==> src/rtl/seg7_scan_counter.sv <==
// Multi-digit up/down hex/BCD counter with debounced push-buttons, driving a
// time-multiplexed common-cathode seven-segment display.
module seg7_scan_counter #(
  parameter int NUM_DIGITS = 4,
  parameter int DIV_W      = 26,
  parameter int TAP0       = 15,
  parameter int TAP1       = 19,
  parameter int TAP2       = 25,
  parameter int DEB_CYCLES = 65536
) (
  input  logic                    clk,
  input  logic                    rst_n,
  input  logic                    inc,
  input  logic                    dec,
  input  logic                    clr,
  input  logic                    ss,
  input  logic                    mode_bcd,
  output logic [NUM_DIGITS-1:0]   grounds,
  output logic [6:0]              display,
  output logic [4*NUM_DIGITS-1:0] value,
  output logic                    wrap
);

  localparam int VW    = 4 * NUM_DIGITS;
  localparam int CNT_W = $clog2(DEB_CYCLES + 1);
  localparam int IDX_W = $clog2(NUM_DIGITS);
  localparam logic [CNT_W-1:0] DEB_LAST = CNT_W'(DEB_CYCLES - 1);
  localparam logic [IDX_W-1:0] IDX_LAST = IDX_W'(NUM_DIGITS - 1);

  function automatic logic [6:0] seg7(input logic [3:0] d);
    case (d)
      4'h0: seg7 = 7'b1111110;  4'h1: seg7 = 7'b0110000;
      4'h2: seg7 = 7'b1101101;  4'h3: seg7 = 7'b1111001;
      4'h4: seg7 = 7'b0110011;  4'h5: seg7 = 7'b1011011;
      4'h6: seg7 = 7'b1011111;  4'h7: seg7 = 7'b1110000;
      4'h8: seg7 = 7'b1111111;  4'h9: seg7 = 7'b1111011;
      4'hA: seg7 = 7'b1110111;  4'hB: seg7 = 7'b0011111;
      4'hC: seg7 = 7'b1001110;  4'hD: seg7 = 7'b0111101;
      4'hE: seg7 = 7'b1001111;  default: seg7 = 7'b1000111;
    endcase
  endfunction

  function automatic logic tap_bit(input logic [1:0] sel, input logic [DIV_W-1:0] d);
    case (sel)
      2'd0:    tap_bit = d[TAP0];
      2'd1:    tap_bit = d[TAP1];
      default: tap_bit = d[TAP2];
    endcase
  endfunction

  // Buttons, bit order {ss, clr, dec, inc}: sync -> debounce -> press event.
  logic [3:0]       btn_raw;
  logic [3:0]       sync_p0, sync_p1, deb_p2, deb_p3, arm, evt_p4;
  logic [1:0]       fill;
  logic [CNT_W-1:0] deb_cnt [4];

  assign btn_raw = {ss, clr, dec, inc};

  // A button must be seen released after reset (arm) before a press counts.
  always_ff @(posedge clk or negedge rst_n) begin
    if (!rst_n) begin
      sync_p0 <= '1;
      sync_p1 <= '1;
      deb_p2  <= '1;
      deb_p3  <= '1;
      arm     <= '0;
      evt_p4  <= '0;
      fill    <= '0;
      for (int b = 0; b < 4; b++) deb_cnt[b] <= '0;
    end else begin
      sync_p0 <= btn_raw;
      sync_p1 <= sync_p0;
      deb_p3  <= deb_p2;
      fill    <= {fill[0], 1'b1};
      arm     <= arm | ({4{fill[1]}} & sync_p1);
      evt_p4  <= deb_p3 & ~deb_p2 & arm;
      for (int b = 0; b < 4; b++) begin
        if (sync_p1[b] != deb_p2[b]) begin
          if (deb_cnt[b] == DEB_LAST) begin
            deb_p2[b]  <= sync_p1[b];
            deb_cnt[b] <= '0;
          end else begin
            deb_cnt[b] <= deb_cnt[b] + 1'b1;
          end
        end else begin
          deb_cnt[b] <= '0;
        end
      end
    end
  end

  logic inc_e, dec_e, clr_e, ss_e;
  assign inc_e = evt_p4[0];
  assign dec_e = evt_p4[1];
  assign clr_e = evt_p4[2];
  assign ss_e  = evt_p4[3];

  // Mode input: sync, then edge detect against a delayed copy.
  logic mode_p0, mode_p1, mode_p2, mode_chg;
  always_ff @(posedge clk or negedge rst_n) begin
    if (!rst_n) begin
      mode_p0 <= 1'b0;
      mode_p1 <= 1'b0;
      mode_p2 <= 1'b0;
    end else begin
      mode_p0 <= mode_bcd;
      mode_p1 <= mode_p0;
      mode_p2 <= mode_p1;
    end
  end
  assign mode_chg = mode_p1 ^ mode_p2;

  logic [VW-1:0] cnt, inc_v, dec_v;
  logic [3:0]    dmax, dig;
  logic          carry, borrow, all_max, all_zero;

  always_comb begin
    dmax     = mode_p1 ? 4'd9 : 4'd15;
    inc_v    = cnt;
    dec_v    = cnt;
    dig      = '0;
    carry    = 1'b1;
    borrow   = 1'b1;
    all_max  = 1'b1;
    all_zero = 1'b1;
    for (int i = 0; i < NUM_DIGITS; i++) begin
      dig      = cnt[4*i +: 4];
      all_max  = all_max & (dig == dmax);
      all_zero = all_zero & (dig == 4'd0);
      if (carry) begin
        if (dig == dmax) inc_v[4*i +: 4] = 4'd0;
        else begin
          inc_v[4*i +: 4] = dig + 4'd1;
          carry = 1'b0;
        end
      end
      if (borrow) begin
        if (dig == 4'd0) dec_v[4*i +: 4] = dmax;
        else begin
          dec_v[4*i +: 4] = dig - 4'd1;
          borrow = 1'b0;
        end
      end
    end
  end

  // Counter update, one cycle after the press events.
  always_ff @(posedge clk or negedge rst_n) begin
    if (!rst_n) begin
      cnt  <= '0;
      wrap <= 1'b0;
    end else begin
      wrap <= 1'b0;
      if (clr_e || mode_chg) begin
        cnt <= '0;
      end else if (inc_e && !dec_e) begin
        cnt  <= inc_v;
        wrap <= all_max;
      end else if (dec_e && !inc_e) begin
        cnt  <= dec_v;
        wrap <= all_zero;
      end
    end
  end
  assign value = cnt;

  logic [DIV_W-1:0] div;
  logic [1:0]       rate_sel, rate_nxt;
  logic             tap_q, tick;
  logic [IDX_W-1:0] idx, idx_nxt;

  assign rate_nxt = (rate_sel == 2'd2) ? 2'd0 : rate_sel + 2'd1;
  assign tick     = tap_bit(rate_sel, div) & ~tap_q;
  assign idx_nxt  = (idx == IDX_LAST) ? '0 : idx + 1'b1;

  // Scan stage; on a rate switch the history bit is taken from the new tap.
  always_ff @(posedge clk or negedge rst_n) begin
    if (!rst_n) begin
      div      <= '0;
      rate_sel <= 2'd0;
      tap_q    <= 1'b0;
      idx      <= '0;
      grounds  <= ~NUM_DIGITS'(1);
    end else begin
      div <= div + 1'b1;
      if (ss_e) begin
        rate_sel <= rate_nxt;
        tap_q    <= tap_bit(rate_nxt, div);
      end else begin
        tap_q    <= tap_bit(rate_sel, div);
      end
      if (tick) begin
        idx     <= idx_nxt;
        grounds <= ~(NUM_DIGITS'(1) << idx_nxt);
      end
    end
  end

  assign display = seg7(cnt[{idx, 2'b00} +: 4]);

endmodule

==> config.mk <==
export PLATFORM = ihp-sg13g2
export DESIGN_NAME = seg7_scan_counter
export DESIGN_NICKNAME = d
export VERILOG_FILES = /design/src/rtl/seg7_scan_counter.sv
export SDC_FILE = /design/constraint.sdc
export NUM_CORES = 1
export LEC_CHECK = 0
export BUFFER_PORTS_ARGS = -buffer_cell sg13g2_buf_2
export CAP_MARGIN = 20
export CORE_MARGIN = 22
export CORE_UTILIZATION = 25
export DETAILED_ROUTE_END_ITERATION = 16
export GPL_TIMING_DRIVEN = 0
export SLEW_MARGIN = 40
export SYNTH_ARGS = -nofsm -noshare
export SYNTH_HDL_FRONTEND = slang
export SYNTH_SLANG_ARGS = --single-unit
export TNS_END_PERCENT = 100
==> constraint.sdc <==
create_clock -name clk -period 1.6 [get_ports clk]
set_clock_uncertainty 0.1 [all_clocks]
set_input_delay 0.16 -clock clk [delete_from_list [all_inputs] [get_ports clk]]
set_output_delay 0.16 -clock clk [all_outputs]
set_load 0.05 [all_outputs]
==> summary.txt, run 1 <==
Drt
  – DR DRC count: 0
  – Detail Route Metal4 WL: 248 um
  – Metal2 Wirelength: roughly 12000 um
  – Final ANT Viol Nets: 0
  – Total via count after detailed routing: 5292
  – DR WL/cell: 23.92 um
  – TritonRoute pass-1 iters: 4
  – Via-per-instance ratio: 5.993
  – Total length of routed Metal3 wires: 9153 um
  – Number of DRC markers in iteration 0: 231
  – Total Wirelength: 21120 um

Run status
  – Violated checks: fanout limit, setup timing
  – Run status: finished with violations

Synthesis
  – Total number of yosys warnings: 1
  – Average cell area after synthesis: between 15 and 20 um2
  – Netlist area before placement: ~13000 um2
  – Sequential cell area fraction in the yosys report: 55.71%
  – FF+latch count, synth: 149
  – Synth cell types: 33
  – Syn nets: 734
  – Instance count of the mapped netlist: 727

Timing
  – Highest achievable clock rate: 574.6 MHz
  – Final count of negative-setup-slack endpoints: 7
  – Post-layout min period: about 1.7 ns
  – Number of max-slew violations in the final report: 0
  – Ratio of final minimum period to clock period: 108.8%
  – Pins over their fanout limit: 1
  – Actual transition at the worst max-transition pin: 0.3717 ns
  – Unrepaired setup endpoints after global routing: yes
  – Worst-case headroom to the max-slew limit: 85.18%
  – Fin. Hold Viols: 0
  – Tightest hold margin: 0.04693 ns
  – Post-route worst setup slack: -0.1405 ns

Placed design
  – Post-placement cell count: 805
  – HPWL after DPL: 14780 um
  – Placer Congestion: 0.4590
  – Post-detailed-placement cell area: 13730 um2
  – Setup slack at placement: -0.2384 ns
  – Number of buffer cells added on primary ports: 34

Clock tree
  – Clock root buffer master: buf_8
  – Total number of clock tree sinks: 149
  – Source-to-sink clock delay at the later pin of the worst-skew pair: 0.38 ns
  – Buffers from clock root to sink, at most: 3
  – Max H-tree Level: 5
  – Clock transition at the registers of the reported paths: 0.02 ns
  – Cts bufs inserted: 49
  – TritonCTS clock tree: built

Global routing
  – Maximum number of pins on one net before global-route repair: 17
  – Remaining global-route overflow: 0
  – Number of global-route vias before repair: 5478
  – Global-route wire length before repair: 34580 um
  – Antenna violations before repair: 0
  – Combined global-route utilization of all metal layers: 3.917%

Power and ir drop
  – Total chip power: about 9500 uW
  – Power density over the cells: 599.3 nW/um2
  – Static Leakage: roughly 2.3 uW
  – Largest voltage drop on the vdd net: 0.008203 V

Cells and area
  – Most common cell after layout, fill and taps aside: dfrbpq_1
  – Final non-filler cell total: between 800 and 900
  – Area of the multi-input gates: between 5000 and 6000 um2
  – Fill cell total of the finished layout: 3360
  – Finished layout cell area: 15880 um2
  – Fraction of final layout cells sized beyond drive strength 1: 16.19%
  – Total area of sequential cells: 7305 um2
  – Nets: between 800 and 900
  – Layout-stage area growth over the synthesis result: 21.17%
  – Antenna cells: 0
  – Highest-count cells in the layout ignoring fill and taps: 146 x dfrbpq_1, 105 x nor2_1, 62 x buf_1, 53 x xnor2_1, 52 x xor2_1

Critical path
  – Arrival time worst endpoint: ~1.5 ns
  – Type of element launching the critical path: register
  – Kind of capture point of the worst setup path: output port
  – Maximum fanout along the worst path: 8
  – Type of the worst setup path: reg2out
  – Required time of the critical path: 1.34 ns

Floorplanning
  – Effective utilization at floorplan: 25.28%
  – I/O pin count: 35
  – Die Span Y: 272.9 um
  – Horizontal extent of the die: 272.9 um
  – Number of well-tap cells placed: 0
  – Area of the placeable core: roughly 52000 um2
  – Die Outline Area: 74490 um2
  – Number of placement rows: 60

Worst hold path
  – Worst min-delay path class: in2async

Job
  – Number of max-capacitance violations reported: 0
-- sequential cells by signal, indices dropped and copies added (netlist names) --
signal / cells
mode_p1: 1
idx: 2
evt_p4: 4
div: 26
tap_q: 1
sync_p1: 4
mode_p2: 1
rate_sel: 2
sync_p0: 4
deb_p2: 4
deb_p3: 4
arm: 4
value: 16
grounds: 4
wrap: 1
fill: 2
mode_p0: 1
deb_cnt: 68
-- power breakdown --
group	total (uW)	switching, uW	internal (uW)
clock network	4280	1300	2980
logic	155	105	50.4
registers	5080	23.0	5050
-- stage by stage --
step                TNS (ns)  utilization, %
floorplan           -0.02109               -
global placement     -110.42           25.88
detailed placement    -2.534           26.50
CTS                  -0.8827           30.39
global route          -1.688           30.64
finish               -0.8590           30.64
-- synth_stat cells --
cell type	number	share of area (%)
and4_1	7	0.78
buf_2	1	0.069
and2_1	13	0.90
xor2_1	52	5.8
nor2_1	107	5.9
or3_1	2	0.19
nand4_1	24	2.0
mux2_1	12	1.7
nor3_1	16	1.1
a22oi_1	9	0.75
nor2b_1	9	0.62
a21oi_1	22	1.5
nand3b_1	6	0.58
mux4_1	4	1.2
buf_1	36	2.0
buf_4	2	0.22
xnor2_1	53	5.9
a21o_1	7	0.68
o21ai_1	31	2.1
inv_1	38	1.6
nand2_1	55	3.0
tiehi	1	0.055
nor3_2	3	0.37
nor4_2	1	0.17
nor4_1	4	0.33
nand3_1	30	2.1
a221oi_1	4	0.44
dfrbpq_1	149	56
and3_1	6	0.58
or2_2	1	0.083
nand2b_1	18	1.2
or2_1	2	0.14
or4_1	2	0.22
-- cells by family after synthesis --
| family | count (synthesis) | share of synthesized area (%) |
|---|---|---|
| compound gates | 73 | 5.537 |
| simple gates | 306 | 20.37 |
| flops | 149 | 55.71 |
| xor+xnor | 105 | 11.63 |
| other cells | 1 | 0.05540 |
| buf+inv | 77 | 3.864 |
| mux | 16 | 2.825 |
-- worst max-delay path, cell delays in order (launching register included) --
cell      delay [ns]
dfrbpq_1        0.18
buf_2           0.10
buf_8           0.09
mux4_1          0.30
nor2_1          0.12
nand2_1         0.07
o21ai_1         0.06
a21oi_2         0.09
buf_8           0.10
-- cell type report --
cell class	instances	area share, %
Sequential cell	149	46.01
Multi-Input combinational cell	500	33.76
Clock buffer	49	9.474
Timing Repair Buffer	105	7.234
Buffer	30	1.737
Inverter	38	1.360
Clock inverter	11	0.3771
Tie cell	1	0.04571
-- metal layers --
layer | GRT usage [%] | share of wire [%]
Metal4 | 0 | 1.2
Metal5 | 0 | 0
Metal2 | 9.698 | 55
Metal3 | 6.323 | 43
-- path summary, 6_finish.rpt --
kind,from,endpoint,slack (ns),cells after the start
worst max register to register,deb_cnt[34]$_DFF_PN0_,deb_p2[1]$_DFFE_PN1P_,0.08,8
worst max-delay path,value[13]$_DFFE_PN0P_,display[0],-0.14,8
min in group clk,fill[0]$_DFF_PN0_,fill[1]$_DFF_PN0_,0.09,0
max in group asynchronous,rst_n,deb_p3[2]$_DFF_PN1_,0.58,5
worst min register to register,fill[0]$_DFF_PN0_,fill[1]$_DFF_PN0_,0.09,0
worst min-delay path,rst_n,tap_q$_DFF_PN0_,0.05,2
-- timing repair --
item                                   in CTS  in global routing
setup buffers                              11                 11
gates cloned                                0                  0
resized for setup                          68                 16
hold buffers                                5                  0
setup endpoints to repair                  23                 33
endpoints found under the hold margin       5                  0
pin swaps                                   8                 16
Power figures use the tool's default switching activity.
==> inputs of run 2 (changes only) <==
--- a/config.mk
+++ b/config.mk
@@ -7,10 +7,12 @@
 export LEC_CHECK = 0
 export BUFFER_PORTS_ARGS = -buffer_cell sg13g2_buf_2
 export CAP_MARGIN = 20
+export CORE_ASPECT_RATIO = 1.5
 export CORE_MARGIN = 22
-export CORE_UTILIZATION = 25
+export CORE_UTILIZATION = 50
 export DETAILED_ROUTE_END_ITERATION = 16
 export GPL_TIMING_DRIVEN = 0
+export PLACE_DENSITY = 0.72
 export SLEW_MARGIN = 40
 export SYNTH_ARGS = -nofsm -noshare
 export SYNTH_HDL_FRONTEND = slang
==> run 2 against run 1 <==
The run still ends with fanout limit, setup timing unresolved. Die area down 43%. Via count up 4.9%. First-iteration DRC count rose by 29%. Non-clock buffer count increased by 8. Design area rose by 1.1%. Clock power fell by 0.9%. Global-route usage grew 3.0 points. Largest cell class unchanged. Largest power group unchanged. Highest routed layer unchanged.
==> summary.txt, run 2 (synthesis gave the netlist of run 1 again) <==
Cells and area
  – Fraction of final layout cells sized beyond drive strength 1: 16.95% (+0.75 points)
  – Final non-filler cell total: 891 (+0.91%)
  – Nets: 889 (+0.91%)
  – Total area of sequential cells: 7316 um2 (+0.15%)
  – Most common cell after layout, fill and taps aside: dfrbpq_1
  – Antenna cells: 0 (unchanged)
  – Finished layout cell area: 16040 um2 (+1.1%)
  – Area of the multi-input gates: 5391 um2 (+0.58%)
  – Layout-stage area growth over the synthesis result: 22.45%
  – Max FFs per register: 68 (unchanged)
  – Fill cell total of the finished layout: 1245 (-63%)
  – Top register by number of flip-flops: deb_cnt
  – Highest-count cells in the layout ignoring fill and taps: 140 x dfrbpq_1, 104 x nor2_1, 73 x buf_1, 55 x buf_8, 53 x xnor2_1

Clock tree
  – Total number of clock tree sinks: 149 (unchanged)
  – Buffers from clock root to sink, at most: 3 (unchanged)
  – Clock root buffer master: buf_8
  – TritonCTS clock tree: built
  – Clock transition at the registers of the reported paths: 0.03 ns (about the same)
  – Max H-tree Level: 5 (unchanged)
  – Source-to-sink clock delay at the later pin of the worst-skew pair: 0.36 ns (-0.02 ns)
  – Cts bufs inserted: 49 (unchanged)

Critical path
  – Crit Reg-Reg Startpoint: deb_cnt[0]$_DFF_PN0_
  – Critical Path Most Common Cell: buf_1
  – Kind of capture point of the worst setup path: output port
  – Required time of the critical path: 1.34 ns (about the same)
  – Reg-to-reg slack, setup: 0.08 ns (about the same)
  – Arrival time worst endpoint: 1.43 ns (-0.05 ns)
  – Depth of the worst register-to-register path: 7 (-1)
  – Critical-path cell list: buf_1 > buf_4 > mux4_1 > buf_1 > nand2_1 > a21oi_1 > nor2_2 > buf_8
  – Critical path's largest stage delay: 0.21 ns (-0.09 ns)
  – Buf+Inv Stages, Crit Path: 4 (+1)
  – Reg-to-reg critical path endpoint: deb_p2[3]$_DFFE_PN1P_
  – Type of the worst setup path: reg2out
  – Largest delay contributor family on the critical path: buffers and inverters
  – Cell with the largest stage delay on the worst path: mux4_1
  – Maximum fanout along the worst path: 8 (unchanged)
  – Type of element launching the critical path: register

Drt
  – Total via count after detailed routing: 5549 (+4.9%)
  – Number of DRC markers in iteration 0: 298 (+29%)
  – Uppermost routed layer: Metal4
  – Via-per-instance ratio: 6.228 (+3.9%)
  – DR DRC count: 0 (unchanged)
  – Final ANT Viol Nets: 0 (unchanged)
  – Total length of routed Metal3 wires: 7731 um (-16%)
  – Metal2 Wirelength: 13090 um (+12%)
  – Total Wirelength: 21950 um (+3.9%)
  – TritonRoute pass-1 iters: 4 (unchanged)
  – DR WL/cell: 24.64 um (+3.0%)
  – Detail Route Metal4 WL: 1128 um (+350%)

Timing
  – Unrepaired setup endpoints after global routing: yes
  – Ratio of final minimum period to clock period: 105.9% (-2.9 points)
  – Final count of negative-setup-slack endpoints: 7 (unchanged)
  – Highest achievable clock rate: 590.2 MHz (+2.7%)
  – Post-route worst setup slack: -0.09440 ns (+0.04608 ns)
  – Pins over their fanout limit: 1 (unchanged)
  – Worst-case headroom to the max-slew limit: 85.77% (+0.60 points)
  – Actual transition at the worst max-transition pin: 0.3567 ns (-0.01500 ns)
  – Fin. Hold Viols: 0 (unchanged)
  – Number of max-slew violations in the final report: 0 (unchanged)
  – Post-layout min period: 1.694 ns (-0.04608 ns)

Global routing
  – Remaining global-route overflow: 0 (unchanged)
  – Global-route wire length before repair: 34820 um (+0.69%)
  – Maximum number of pins on one net before global-route repair: 17 (unchanged)
  – Antenna violations before repair: 0 (unchanged)
  – Number of global-route vias before repair: 5459 (-0.35%)
  – Combined global-route utilization of all metal layers: 6.965% (+3.0 points)

Worst hold path
  – Worst min-delay path class: reg2reg
  – HP Start: mode_p0$_DFF_PN0_
  – Cell depth of the worst min-delay path: 0
  – Worst Hold Endpoint: mode_p1$_DFF_PN0_

Run status
  – Run status: finished with violations
  – Violated checks: fanout limit, setup timing

Placed design
  – Placer Congestion: 0.4990 (+8.7%)
  – Setup slack at placement: -0.1848 ns (+0.05360 ns)
  – Post-placement cell count: 806 (+0.12%)
  – Number of buffer cells added on primary ports: 34 (unchanged)
  – Post-detailed-placement cell area: 13740 um2 (about the same)
  – HPWL after DPL: 15270 um (+3.3%)

Floorplanning
  – Area of the placeable core: 25950 um2 (-50%)
  – Horizontal extent of the die: 176.2 um (-35%)
  – Number of placement rows: 52 (-13%)
  – Number of well-tap cells placed: 0 (unchanged)
  – Die Outline Area: 42680 um2 (-43%)
  – I/O pin count: 35 (unchanged)
  – Effective utilization at floorplan: 50.50% (+25 points)
  – Die Span Y: 242.3 um (-11%)

Power and ir drop
  – Largest voltage drop on the vdd net: 0.004745 V (-42%)
  – Static Leakage: 0.7421 uW (-68%)
  – Power density over the cells: 590.7 nW/um2 (-1.4%)

Job
  – Number of max-capacitance violations reported: 0 (unchanged)
[run 2: worst max path at each step]
stage	to	slack (ns)	depth (start not counted)	start
2_1_floorplan	display[3]	-0.01	6	value[0]$_DFFE_PN0P_
3_3_place_gp	div[3]$_DFF_PN0_	-0.66	1	rst_n
5_1_grt	display[6]	-0.22	7	value[3]$_DFFE_PN0P_
4_1_cts	display[1]	-0.09	8	idx[0]$_DFFE_PN0P_
6_report	display[6]	-0.09	8	value[7]$_DFFE_PN0P_
3_5_place_dp	div[25]$_DFF_PN0_	-0.18	7	div[0]$_DFF_PN0_
[run 2: final cells by class]
class                           instances  share of cell area, %
Buffer                                 28                  1.945
Clock buffer                           49                  9.376
Clock inverter                         11                 0.3732
Inverter                               38                  1.323
Multi-Input combinational cell        500                  33.60
Sequential cell                       149                  45.60
Tie cell                                1                0.04524
Timing Repair Buffer                  115                  7.736
[run 2: routing by layer]
metal,track usage (%),vias to the layer above
Metal5,0,-
Metal4,0.4587,0
Metal3,8.472,172
Metal2,20.48,2513
Metal1,-,2864
[run 2: what timing repair did]
action                     CTS  global route
hold endpoints to repair     5             0
hold buffers                 5             0
setup buffers               19            12
setup endpoints to repair   24            26
gates resized for setup     80            19
pin swaps                   12            13
[run 2: where the power goes]
| part | internal [uW] | switching (uW) |
|---|---|---|
| Sequential | 5050 | 20.8 |
| Combinational | 51.5 | 108 |
| Clock | 2980 | 1260 |
| Total | 8090 | 1390 |
[run 2: metrics by stage]
step / utilization, % / setup TNS (ns) / hold WS (ns) / power [uW]
global placement: 51.69 / -90.39 / 0.08389 / 5251
detailed placement: 52.95 / -1.761 / 0.08449 / 5263
finish: 61.83 / -0.5494 / 0.09087 / 9477
global route: 61.83 / -1.177 / 0.09428 / 9712
CTS: 61.15 / -0.4682 / 0.09245 / 9520
floorplan: - / -0.02109 / 0.08358 / 5170
==> inputs of run 3 (changes only) <==
--- a/config.mk
+++ b/config.mk
@@ -13,7 +13,8 @@
 export DETAILED_ROUTE_END_ITERATION = 16
 export GPL_TIMING_DRIVEN = 0
 export PLACE_DENSITY = 0.72
-export SLEW_MARGIN = 40
+export REMOVE_ABC_BUFFERS = 1
+export SLEW_MARGIN = 20
 export SYNTH_ARGS = -nofsm -noshare
 export SYNTH_HDL_FRONTEND = slang
 export SYNTH_SLANG_ARGS = --single-unit
==> run 3 against run 2 <==
The flow still finishes with violations (fanout limit, setup timing). Utilization fell by 1.1 points. Fmax rose by 0.60%. Via count fell by 0.87%. Worst setup slack improved by 0.010 ns. Wire length fell by 2.0%. Worst hold slack barely moved. Die area did not move. Sequential cell count did not move. Final cell count fell by 1.7%. Combinational power barely moved. Total power barely moved. Critical endpoint is now display[5]. Largest cell class unchanged.
==> summary.txt, run 3 (synthesis gave the netlist of run 1 again) <==
Run status
  – Run status: finished with violations
  – Violated checks: fanout limit, setup timing

Drt
  – Via-per-instance ratio: 6.280 (+0.83%)
  – Detail Route Metal4 WL: 917 um (-19%)
  – Metal2 Wirelength: 12820 um (-2.1%)
  – Final ANT Viol Nets: 0 (unchanged)
  – TritonRoute pass-1 iters: 4 (unchanged)
  – DR DRC count: 0 (unchanged)
  – Total length of routed Metal3 wires: 7783 um (+0.67%)
  – Number of DRC markers in iteration 0: 300 (+0.67%)
  – Total via count after detailed routing: 5501 (-0.87%)
  – DR WL/cell: 24.57 um (-0.28%)
  – Total Wirelength: 21520 um (-2.0%)

Placed design
  – Setup slack at placement: -0.2497 ns (-0.06494 ns)
  – Placer Congestion: 0.5185 (+3.9%)
  – Post-detailed-placement cell area: 13560 um2 (-1.3%)
  – Post-placement cell count: 784 (-2.7%)
  – Number of buffer cells added on primary ports: 34 (unchanged)
  – HPWL after DPL: 15170 um (-0.65%)

Floorplanning
  – Horizontal extent of the die: 176.2 um (unchanged)
  – Die Span Y: 242.3 um (unchanged)
  – Effective utilization at floorplan: 50.50% (unchanged)
  – Number of placement rows: 52 (unchanged)
  – Die Outline Area: 42680 um2 (unchanged)
  – Number of well-tap cells placed: 0 (unchanged)
  – Area of the placeable core: 25950 um2 (unchanged)
  – I/O pin count: 35 (unchanged)

Timing
  – Worst-case headroom to the max-slew limit: 84.23% (-1.5 points)
  – Ratio of final minimum period to clock period: 105.3% (-0.63 points)
  – Final count of negative-setup-slack endpoints: 6 (-1)
  – Number of max-slew violations in the final report: 0 (unchanged)
  – Post-layout min period: 1.684 ns (-0.01016 ns)
  – Total negative setup slack: -0.3561 ns (+0.1933 ns)
  – Unrepaired setup endpoints after global routing: yes
  – Fin. Hold Viols: 0 (unchanged)
  – Highest achievable clock rate: 593.7 MHz (+0.60%)
  – Pins over their fanout limit: 1 (unchanged)
  – Post-route worst setup slack: -0.08424 ns (+0.01016 ns)
  – Actual transition at the worst max-transition pin: 0.3954 ns (+0.03864 ns)

Cells and area
  – Finished layout cell area: 15760 um2 (-1.8%)
  – Antenna cells: 0 (unchanged)
  – Most common cell after layout, fill and taps aside: dfrbpq_1
  – Layout-stage area growth over the synthesis result: 20.29%
  – Core occupancy in the finished layout: 60.74% (-1.1 points)
  – Final non-filler cell total: 876 (-1.7%)
  – Fill cell total of the finished layout: 1251 (+0.48%)
  – Nets: 874 (-1.7%)
  – Top register by number of flip-flops: deb_cnt
  – Max FFs per register: 68 (unchanged)
  – Highest-count cells in the layout ignoring fill and taps: 144 x dfrbpq_1, 103 x nor2_1, 68 x buf_1, 53 x xnor2_1
  – Fraction of final layout cells sized beyond drive strength 1: 15.18% (-1.8 points)

Critical path
  – Type of the worst setup path: reg2out
  – Required time of the critical path: 1.34 ns (about the same)
  – Maximum fanout along the worst path: 5 (-3)
  – Depth of the worst register-to-register path: 8 (+1)
  – Worst setup path endpoint: display[5]
  – Reg-to-reg slack, setup: 0.07 ns (about the same)
  – Setup crit start: idx[0]$_DFFE_PN0P_
  – Crit Reg-Reg Startpoint: evt_p4[0]$_DFF_PN0_
  – Type of element launching the critical path: register
  – Kind of capture point of the worst setup path: output port
  – Reg-to-reg critical path endpoint: value[10]$_DFFE_PN0P_
  – Arrival time worst endpoint: 1.42 ns (about the same)

Power and ir drop
  – Largest voltage drop on the vdd net: 0.003246 V (-32%)
  – Static Leakage: 0.7524 uW (+1.4%)
  – Power density over the cells: 601.8 nW/um2 (+1.9%)

Clock tree
  – Total number of clock tree sinks: 149 (unchanged)
  – Cts bufs inserted: 49 (unchanged)
  – Clock transition at the registers of the reported paths: 0.02 ns (about the same)
  – Clock root buffer master: buf_8
  – Buffers from clock root to sink, at most: 3 (unchanged)
  – TritonCTS clock tree: built
  – Source-to-sink clock delay at the later pin of the worst-skew pair: 0.36 ns (about the same)
  – Max H-tree Level: 5 (unchanged)

Global routing
  – Remaining global-route overflow: 0 (unchanged)
  – Antenna violations before repair: 0 (unchanged)
  – Global-route wire length before repair: 35530 um (+2.0%)
  – Maximum number of pins on one net before global-route repair: 17 (unchanged)
  – Combined global-route utilization of all metal layers: 7.039% (+0.074 points)
  – Number of global-route vias before repair: 5511 (+0.95%)

Job
  – Number of max-capacitance violations reported: 0 (unchanged)

Worst hold path
  – Worst min-delay path class: in2async
## run 3: critical path, cell delays in order (launching register included)
cell and delay, ns:
dfrbpq_2 0.19, buf_8 0.09, mux4_1 0.29, buf_1 0.10
nand2_2 0.05, o21ai_1 0.06, a22oi_1 0.15, buf_8 0.13
## run 3: how the worst min path moves through the flow
stage / startpoint / endpoint / slack (ns) / cells past startpoint
after floorplan: fill[0]$_DFF_PN0_ / fill[1]$_DFF_PN0_ / 0.08 / 0
after global placement: fill[0]$_DFF_PN0_ / fill[1]$_DFF_PN0_ / 0.08 / 0
after detailed placement: fill[0]$_DFF_PN0_ / fill[1]$_DFF_PN0_ / 0.09 / 0
after CTS: rst_n / idx[1]$_DFFE_PN0P_ / 0.1 / 2
after global routing: fill[0]$_DFF_PN0_ / fill[1]$_DFF_PN0_ / 0.1 / 0
final: rst_n / idx[1]$_DFFE_PN0P_ / 0.09 / 2
## run 3: layer usage
| layer | GRT usage [%] | share of wire, % | vias to the layer above |
|---|---|---|---|
| Metal1 | - | - | 2834 |
| Metal2 | 20.82 | 60 | 2504 |
| Metal3 | 8.602 | 36 | 163 |
| Metal4 | 0.2880 | 4.3 | 0 |
| Metal5 | 0 | 0 | - |
## run 3: repair_timing
item,in CTS,in global routing
hold endpoints to repair,5,0
pin swaps,9,17
cloned,0,0
hold buffers,5,0
resized for setup,56,14
setup buffers,13,16
setup endpoints to repair,21,18
## run 3: power by group
part           switching, uW  internal [uW]
clock network           1270           2980
logic                    107           49.8
registers               22.1           5050
total                   1400           8080
## run 3: area by class of cell
cell class	instances	area [um2]	share of cell area, %
Clock inverter	11	59.88	0.3799
Inverter	38	212.3	1.347
Multi-Input combinational cell	500	5371	34.08
Clock buffer	49	1504	9.544
Sequential cell	149	7308	46.37
Tie cell	1	7.258	0.04605
Timing Repair Buffer	128	1297	8.232
## run 3: per-stage QoR
step,power [uW],hold WS (ns)
final,9484,0.09041
after CTS,9520,0.09530
after detailed placement,5264,0.08576
after floorplan,5165,0.08358
after global placement,5245,0.08454
after global routing,9714,0.09711
